## src/rtl/xcr_vic.sv

```systemverilog
// xcr_vic: vectored interrupt/exception controller for the XCR register space.
// Fixed priority (exceptions over interrupts, highest index first) with an ack/EOI service handshake.
//
// state | meaning
// IDLE  | no request presented; arbitrates pending bits when GIE=1
// PEND  | INT raised with a frozen vector, waiting for int_ack
// SVC   | event acknowledged, in service until an EOI write
module xcr_vic #(
  parameter int N_INT = 16,
  parameter int N_XCP = 8
) (
  input  logic             clk,
  input  logic             rst,
  input  logic [N_INT-1:0] INT_ARR,
  input  logic [N_XCP-1:0] XCP_ARR,
  input  logic             int_ack,
  output logic             INT,
  output logic [23:0]      IVEC_ADDR,
  output logic             in_service,
  input  logic [7:0]       cr_din,
  output logic [7:0]       cr_dout,
  input  logic [4:0]       cr_adr,
  input  logic             cr_we,
  input  logic             cr_cs
);

  localparam logic [4:0] A_INTC  = 5'h00;
  localparam logic [4:0] A_MCAUS = 5'h01;
  localparam logic [4:0] A_IVT0  = 5'h02;
  localparam logic [4:0] A_IVT1  = 5'h03;
  localparam logic [4:0] A_IVT2  = 5'h04;
  localparam logic [4:0] A_EOI   = 5'h05;
  localparam logic [4:0] A_INTE  = 5'h08;
  localparam logic [4:0] A_INTP  = 5'h0C;
  localparam logic [4:0] A_EDGE  = 5'h10;
  localparam logic [4:0] A_XCPP  = 5'h14;

  typedef enum logic [1:0] {IDLE, PEND, SVC} state_t;

  state_t           state;
  logic             wr;
  logic             gie;
  logic             gie_nxt;
  logic [1:0]       ivesiz;
  logic [7:0]       mcaus;
  logic [23:0]      ivt;
  logic [N_INT-1:0] inte;
  logic [N_INT-1:0] inte_nxt;
  logic [N_INT-1:0] edge_md;
  logic [N_INT-1:0] edge_nxt;
  logic [N_INT-1:0] intp;
  logic [N_INT-1:0] intp_nxt;
  logic [N_INT-1:0] prev;
  logic [N_INT-1:0] cur;
  logic [N_INT-1:0] w1c_int;
  logic [N_INT-1:0] ack_int;
  logic [N_XCP-1:0] xcpp;
  logic [N_XCP-1:0] xcpp_nxt;
  logic [N_XCP-1:0] w1c_xcp;
  logic [N_XCP-1:0] ack_xcp;
  logic             ack;
  logic             eoi_wr;
  logic             sel_valid;
  logic             sel_pend_nxt;
  logic [6:0]       sel_code;
  logic [6:0]       lat_code;
  logic [2:0]       shamt;
  logic [23:0]      vec_addr;

  assign wr = cr_cs & cr_we;

  // next-state of the configuration and pending registers; a set always beats a clear
  always_comb begin
    ack      = (state == PEND) && int_ack;
    eoi_wr   = wr && (cr_adr == A_EOI);
    gie_nxt  = (wr && cr_adr == A_INTC) ? cr_din[7] : gie;
    cur      = INT_ARR & inte;
    inte_nxt = inte;
    edge_nxt = edge_md;
    intp_nxt = intp;
    w1c_int  = '0;
    ack_int  = '0;
    for (int i = 0; i < N_INT; i++) begin
      if (wr && cr_adr == 5'(A_INTE + i / 8)) inte_nxt[i] = cr_din[i % 8];
      if (wr && cr_adr == 5'(A_EDGE + i / 8)) edge_nxt[i] = cr_din[i % 8];
      w1c_int[i] = wr && (cr_adr == 5'(A_INTP + i / 8)) && cr_din[i % 8];
      ack_int[i] = ack && lat_code[6] && (lat_code[5:0] == 6'(i));
      if (edge_md[i])
        intp_nxt[i] = (intp[i] & ~(w1c_int[i] | ack_int[i])) | (cur[i] & ~prev[i]);
      else
        intp_nxt[i] = cur[i];
    end
    xcpp_nxt = xcpp;
    w1c_xcp  = '0;
    ack_xcp  = '0;
    for (int j = 0; j < N_XCP; j++) begin
      w1c_xcp[j]  = wr && (cr_adr == A_XCPP) && cr_din[j];
      ack_xcp[j]  = ack && !lat_code[6] && (lat_code[5:0] == 6'(j));
      xcpp_nxt[j] = (xcpp[j] & ~(w1c_xcp[j] | ack_xcp[j])) | XCP_ARR[j];
    end
  end

  // exceptions are scanned last so any of them overrides every interrupt
  always_comb begin
    sel_valid = 1'b0;
    sel_code  = '0;
    for (int i = 0; i < N_INT; i++) begin
      if (intp[i]) begin
        sel_valid = 1'b1;
        sel_code  = {1'b1, 6'(i)};
      end
    end
    for (int j = 0; j < N_XCP; j++) begin
      if (xcpp[j]) begin
        sel_valid = 1'b1;
        sel_code  = {1'b0, 6'(j)};
      end
    end
    shamt    = {1'b0, ivesiz} + 3'd2;
    vec_addr = ivt + ({17'b0, sel_code} << shamt);
  end

  always_comb begin
    sel_pend_nxt = 1'b0;
    for (int i = 0; i < N_INT; i++)
      if (lat_code[6] && lat_code[5:0] == 6'(i)) sel_pend_nxt = intp_nxt[i];
    for (int j = 0; j < N_XCP; j++)
      if (!lat_code[6] && lat_code[5:0] == 6'(j)) sel_pend_nxt = xcpp_nxt[j];
  end

  always_ff @(posedge clk or posedge rst) begin
    if (rst) begin
      gie     <= 1'b0;
      ivesiz  <= '0;
      ivt     <= '0;
      inte    <= '0;
      edge_md <= '0;
      intp    <= '0;
      prev    <= '0;
      xcpp    <= '0;
    end else begin
      gie <= gie_nxt;
      if (wr && cr_adr == A_INTC) ivesiz <= cr_din[1:0];
      if (wr && cr_adr == A_IVT0) ivt[7:0]   <= cr_din;
      if (wr && cr_adr == A_IVT1) ivt[15:8]  <= cr_din;
      if (wr && cr_adr == A_IVT2) ivt[23:16] <= cr_din;
      inte    <= inte_nxt;
      edge_md <= edge_nxt;
      intp    <= intp_nxt;
      prev    <= cur;
      xcpp    <= xcpp_nxt;
    end
  end

  always_ff @(posedge clk or posedge rst) begin
    if (rst) begin
      state      <= IDLE;
      INT        <= 1'b0;
      IVEC_ADDR  <= '0;
      in_service <= 1'b0;
      mcaus      <= '0;
      lat_code   <= '0;
    end else begin
      case (state)
        IDLE: begin
          if (gie && sel_valid) begin
            state     <= PEND;
            INT       <= 1'b1;
            IVEC_ADDR <= vec_addr;
            lat_code  <= sel_code;
          end
        end
        PEND: begin
          if (int_ack) begin
            state      <= SVC;
            INT        <= 1'b0;
            in_service <= 1'b1;
            mcaus      <= {1'b0, lat_code};
          end else if (!gie_nxt || !sel_pend_nxt) begin
            state <= IDLE;
            INT   <= 1'b0;
          end
        end
        SVC: begin
          if (eoi_wr) begin
            state      <= IDLE;
            in_service <= 1'b0;
          end
        end
        default: begin
          state      <= IDLE;
          INT        <= 1'b0;
          in_service <= 1'b0;
        end
      endcase
    end
  end

  always_comb begin
    cr_dout = '0;
    case (cr_adr)
      A_INTC:  cr_dout = {gie, 5'b0, ivesiz};
      A_MCAUS: cr_dout = mcaus;
      A_IVT0:  cr_dout = ivt[7:0];
      A_IVT1:  cr_dout = ivt[15:8];
      A_IVT2:  cr_dout = ivt[23:16];
      default: cr_dout = '0;
    endcase
    for (int i = 0; i < N_INT; i++) begin
      if (cr_adr == 5'(A_INTE + i / 8)) cr_dout[i % 8] = inte[i];
      if (cr_adr == 5'(A_INTP + i / 8)) cr_dout[i % 8] = intp[i];
      if (cr_adr == 5'(A_EDGE + i / 8)) cr_dout[i % 8] = edge_md[i];
    end
    for (int j = 0; j < N_XCP; j++)
      if (cr_adr == A_XCPP) cr_dout[j] = xcpp[j];
  end

endmodule

```

## config.mk

```make
export PLATFORM = ihp-sg13g2
export DESIGN_NAME = xcr_vic
export DESIGN_NICKNAME = d
export VERILOG_FILES = /design/src/rtl/xcr_vic.sv
export SDC_FILE = /design/constraint.sdc
export NUM_CORES = 1
export LEC_CHECK = 0
export ABC_AREA = 1
export CAP_MARGIN = 20
export CORE_MARGIN = 25
export CORE_UTILIZATION = 55
export DETAILED_ROUTE_END_ITERATION = 6
export DONT_BUFFER_PORTS = 1
export HOLD_SLACK_MARGIN = 0.08
export PLACE_DENSITY = 0.78
export RECOVER_POWER = 50
export REMOVE_ABC_BUFFERS = 1
export SYNTH_ARGS = -nofsm -noshare
export SYNTH_HDL_FRONTEND = slang
export SYNTH_SLANG_ARGS = --single-unit
```

## constraint.sdc

```tcl
create_clock -name clk -period 3 [get_ports clk]
set_clock_uncertainty 0.15 [all_clocks]
set_input_delay 0.15 -clock clk [delete_from_list [all_inputs] [get_ports clk]]
set_output_delay 0.15 -clock clk [all_outputs]
set_load 0.005 [all_outputs]
```

Word-level counts from Yosys, hierarchy flattened
Cells that the tools add are included.
Widths: inputs -> output; s select.
{ "totals": {"ff_bits": 141, "latch_bits": 0, "ramBits": 0, "romBits": 0, "output_inout_bits": 34, "mem_count": 0} }
{ "classes": {"add_sub_neg": 2, "n_mul": 0, "n_div": 0, "order_cmp": 0, "n_eq_ne": 33, "shift": 1, "muxes": 158, "n_bitwise": 132, "n_reduce_logical": 100} }
{ "ops": {"columns": ["op", "n"], "rows": [
  ["$mux 7", 24],
  ["$mux 1", 126],
  ["$logic_and 1x1->1", 88],
  ["$eq 6x4->1 const B", 8],
  ["$or 1x1->1", 48],
  ["$not 1->1", 42],
  ["$and 1x1->1", 41],
  ["$pmux 8 s5", 1],
  ["$add 24x24->24", 1],
  ["$eq 6x3->1 const B", 4],
  ["$shl 7x3->24", 1],
  ["$eq 5x4->1 const B", 4],
  ["$and 16x16->16", 1],
  ["$eq 5x5->1 const B", 3],
  ["$eq 6x2->1 const B", 2],
  ["$eq 5x2->1 const B", 2],
  ["$eq 5x3->1 const B", 2],
  ["$reduce_and 3->1", 3],
  ["$mux 2", 4],
  ["$eq 6x1->1 const B", 1],
  ["$logic_not 6->1", 1],
  ["$ne 2x2->1 const B", 3],
  ["$pmux 1 s3", 2],
  ["$pmux 2 s3", 1],
  ["10 further kinds", 13]
]} }

Logic depth before layout (Yosys ltp)
{ "logic_depth": {"ltp_word": 38, "depth_mapped": 39, "mapped_depth_nobuf": 38} }

Worst setup path after synthesis
Ideal clock, no wire load.
{ "synth_path": {"kind": "flip-flop to flip-flop", "start": "reg intp[2]", "end": "reg IVEC_ADDR[23]", "setup_time_ps": 117, "t_arrival_ps": 2085, "slack_ps": 648, "path_stages_with_launch": 39, "path_buffers": 1, "synth_period_minus_slack_ps": 2352, "cell_sequence": "dfrbpq_1 > inv_4 > nand2_2 > nand2_2 > nand2_2 > nand2_2 > nand2_2 > nand2_2 > nand2_2 > nand2_2 > nand2_2 > nand2_2 > nand2_2 > nand2_2 > nand2_2 > nand2_2 > nand2_2 > nand2_2 > [... 3 more ...] > nand2_2 > nand3_1 > nor2_2 > a21oi_2 > inv_2 > nand2_2 > nand2_2 > nand2_2 > nand2_2 > nand3_1 > nand2_2 > nand3_1 > nor2b_2 > buf_8 > nand2_2 > nand2_1 > nand3_1 > nand2_1"} }
{ "synth_via": {"elab_chain_len": 24} }
{ "synth_lines": {"columns": ["item", "line_no", "rtl"], "rows": [
  ["start, declared", "51", "logic [N_INT-1:0] intp;"],
  ["start signal, assigned", "149", "intp <= intp_nxt;"],
  ["$mux 7 or $mux 1 (tied branches) (14 in series)", "108", "if (intp[i]) begin"],
  ["$mux 7 or $mux 1 (tied branches) (8 in series)", "114", "if (xcpp[j]) begin"],
  ["$shl 7x3->24 or $logic_and 1x1->1 (tied branches)", "120, 166", null],
  ["$add 24x24->24 or $reduce_and 2->1 (tied branches)", null, null],
  ["end signal, assigned", "169", "IVEC_ADDR <= vec_addr;"],
  ["end, declared", "18", "output logic [23:0] IVEC_ADDR,"]
]} }
Several ways; a longest one is shown, not always the timed one.
A chain may end at the register's enable or synchronous reset.

Worst setup path in the final report
{ "layout_path": {"start": "reg state[0]", "end": "reg IVEC_ADDR[0]"} }
{ "layout_via": {"elab_chain_len": 2} }
{ "layout_lines": {"columns": ["item", "line_no", "rtl"], "rows": [
  ["start, declared", "40", "state_t state;"],
  ["start signal, assigned", "157", "state <= IDLE;"],
  ["start signal, assigned", "167", "state <= PEND;"],
  ["start signal, assigned", "175", "state <= SVC;"],
  ["$logic_not 2->1", "164", "case (state)"],
  ["$reduce_and 2->1 (no source line)", null, null]
]} }
Every way passes these cells.

==> metrics <==
Ys Warns=1; status=finished with violations; share of cells above drive strength 1=10.5%; Final nets=1114; Lkg Pwr=582 nW; critical path startpoint category=flop; max-fanout violation count=1; vias per std cell=6.86; Rel. slew slack=86.9%; Top FF cell, synth=dfrbpq_1; Initial DRC Count=718; core area=0.0235 mm²; diode count=0; fmax=354 MHz; IO Port Bufs=0; wire length per cell=31.6 µm; switching share of power=22.5%; Post-Syn Area=0.0134 mm²; clk buf depth=3; largest family of logic cells by synthesized area=simple AND/OR/NAND/NOR gates; Die H=206 µm; Starting Density=57.1%; Final WS setup=176 ps; crit path max fanout=8; simple-gate share of the synthesized area=26.3%; critical path arrival=2930 ps; Peak VDD IR=5650 µV; Crit. End Element=flop; Syn Area/Cell=14.7 µm²; Seq/Total Area, Yosys=50.0%; via total after detailed routing=7399; XOR/XNOR share of the synthesized area=1.08%; initial antenna violation count=0; Post-DP Area=0.0137 mm²; Die Area=0.0426 mm²; GPL Wtd Cong=0.579; Synth top area share=50.0%; flop-to-flop setup slack=180 ps; dpl cells=966; H-tree depth=5; Yosys top cell by area=dfrbpq_1; CP Class=reg -> reg; CTS sink cnt=137; Die X=206 µm; Commonest cells post-synth=nand2_1 (196), dfrbpq_1 (137), inv_1 (101); Post-Route WL=34100 µm; Slew Limit Fails=0; Hold/Removal Path Class=in -> reg; Pwr per Cell Area=390 mW/mm²; violated checks=max-fanout violations; worst-skew pair later-pin latency=380 ps; design area=0.0162 mm²; vias in the first global route=6976; global route total overflow=0; final cycle utilization of the critical path=94.1%; row count=40; area grow syn2layout=20.3%; Crit path required time=3100 ps; Least-Margin Pin Slew=329 ps; Setup violations, final=0; Total GRT Usage=10.7%; Clock power frac=36.0%; Fin. Hold Viols=0; sequential fraction of design power=50.4%; CTS Buf Count=49; Switch Pwr=0.00142 W; distinct cell type count after synthesis=33; Post-DRT Antenna Nets=0; Tap Count=0; post-synthesis cell count=914; synth top area cells=dfrbpq_1 (50%), nand2_1 (11%), o21ai_1 (6.1%), inv_1 (4.1%), a21oi_1 (3.9%); Ports=76; filler instances=1077; Compound-Gate Fraction of Synth Area=15.4%; Tmin final=2820 ps; first-pass GRT wire length=50700 µm; most frequent cell after synthesis=nand2_1; DRC errors left=0; post-DP HPWL=25700 µm; post-route insts no fill=1079; FF+latch count, synth=137; clock root cell=buf_8; clock slew seen by the registers of the worst setup and hold paths=30 ps; cell-internal power=0.00488 W; pre-CTS setup slack=82.4 ps; Max Cap Viol=0; combinational power share=13.6%; drt pass-1 iters=5; largest net degree at the start of global routing=17; CTS tree=built; mux cell area share after synthesis=0.405%
-- cell type report --
class	instances	area [µm²]	share of cell area (%)
inverters	110	640	3.96
flip-flops and latches	137	6710	41.5
clock buffers	49	1500	9.30
repair buffers	127	1450	8.95
clock inverters	9	49.0	0.303
multi-input cells	647	5820	36.0
-- flip-flops by register name, summed over array words and instances (netlist names) --
name,count
mcaus,5
gie,1
state,2
in_service,1
intp,16
ivt,24
inte,16
IVEC_ADDR,24
xcpp,8
lat_code,5
edge_md,16
INT,1
prev,16
ivesiz,2
-- critical path, stage by stage, from the launching register on --
cell and delay [ps]:
dfrbpq_1 170, inv_1 70, nor3_1 80, nor3_2 140, inv_4 70, nor2_2 130
buf_4 160, a221oi_1 70, or2_1 150, a21o_1 120, a221oi_1 100, nand4_1 130
o21ai_1 170, nand2_1 80, nand3_1 70, and3_1 170, nand2_2 90, buf_4 100
buf_2 110, buf_1 90, buf_1 130, mux2_1 150
-- power groups by stage --
stage	sequential (W)	clock, W	combinational (W)
global placement	0.00321	0	0.000750
floorplan	0.00311	0	0.000550
CTS	0.00319	0.00226	0.000822
detailed placement	0.00321	0	0.000770
finish	0.00318	0.00227	0.000856
global route	0.00322	0.00236	0.000938
-- per-stage QoR --
| stage | total power, W | hold slack [ps] | utilization [%] | setup TNS, ps |
|---|---|---|---|---|
| finish | 0.00630 | 103 | 68.8 | 0 |
| CTS | 0.00628 | 81.5 | 68.4 | 0 |
| global route | 0.00652 | 86.2 | 68.8 | -8.10 |
| global placement | 0.00396 | 95.6 | 58.2 | 0 |
| floorplan | 0.00366 | 89.9 | - | 0 |
| detailed placement | 0.00398 | 102 | 58.2 | 0 |
-- cells in the final DEF, fill, tap and decap left out --
cell type / n
nand2_2: 36
nor2b_2: 1
dfrbpq_1: 137
buf_4: 3
mux2_1: 3
a21o_1: 11
inv_2: 4
nand3_1: 37
xnor2_1: 8
nand3b_1: 3
dlygate4sd3_1: 53
inv_1: 110
a221oi_1: 13
buf_1: 67
a21oi_2: 1
and3_1: 3
nor3_1: 9
xor2_1: 2
nand2_1: 194
buf_8: 34
nor3_2: 1
nand4_1: 13
inv_8: 1
buf_2: 3
inv_4: 4
nor2_1: 61
a22oi_1: 35
or2_1: 7
o21ai_1: 91
nand2b_1: 23
a21oi_1: 58
and2_1: 11
buf_16: 16
nor2b_1: 12
nor4_1: 5
nor2_2: 9
-- final timing paths --
path	startpoint	to	depth (start not counted)
min in group asynchronous	rst	ivt[21]	2
max	state[0]	IVEC_ADDR[0]	21
min reg2reg	ivt[11]	ivt[11]	2
max in group asynchronous	rst	lat_code[6]	6
min	INT_ARR[9]	prev[9]	3
max reg2reg	state[0]	IVEC_ADDR[0]	21
-- what timing repair did --
action	CTS	global route
setup buffers	0	2
hold buffers	51	2
endpoints found under the setup margin	0	21
hold endpoints to repair	95	7
resized for setup	0	7
-- metal layers --
| layer | routed length [µm] | global-route usage, % | vias to the layer above |
|---|---|---|---|
| Metal5 | 178 | 0 | - |
| Metal2 | 15300 | 25.5 | 3398 |
| Metal1 | - | - | 3475 |
| Metal3 | 15200 | 17.1 | 486 |
| Metal4 | 3380 | 1.20 | 40 |
-- cell families (layout without fill, tap and decap cells) --
| group | after synthesis | count (layout) |
|---|---|---|
| buffers and inverters | 130 | 295 |
| xor gates and xnor gates | 10 | 10 |
| muxes | 3 | 3 |
| DFF | 137 | 137 |
| and+or+nand+nor | 425 | 425 |
| AOI/OAI and AO/OA | 209 | 209 |
Note: power is estimated with default switching activity, not from simulation.
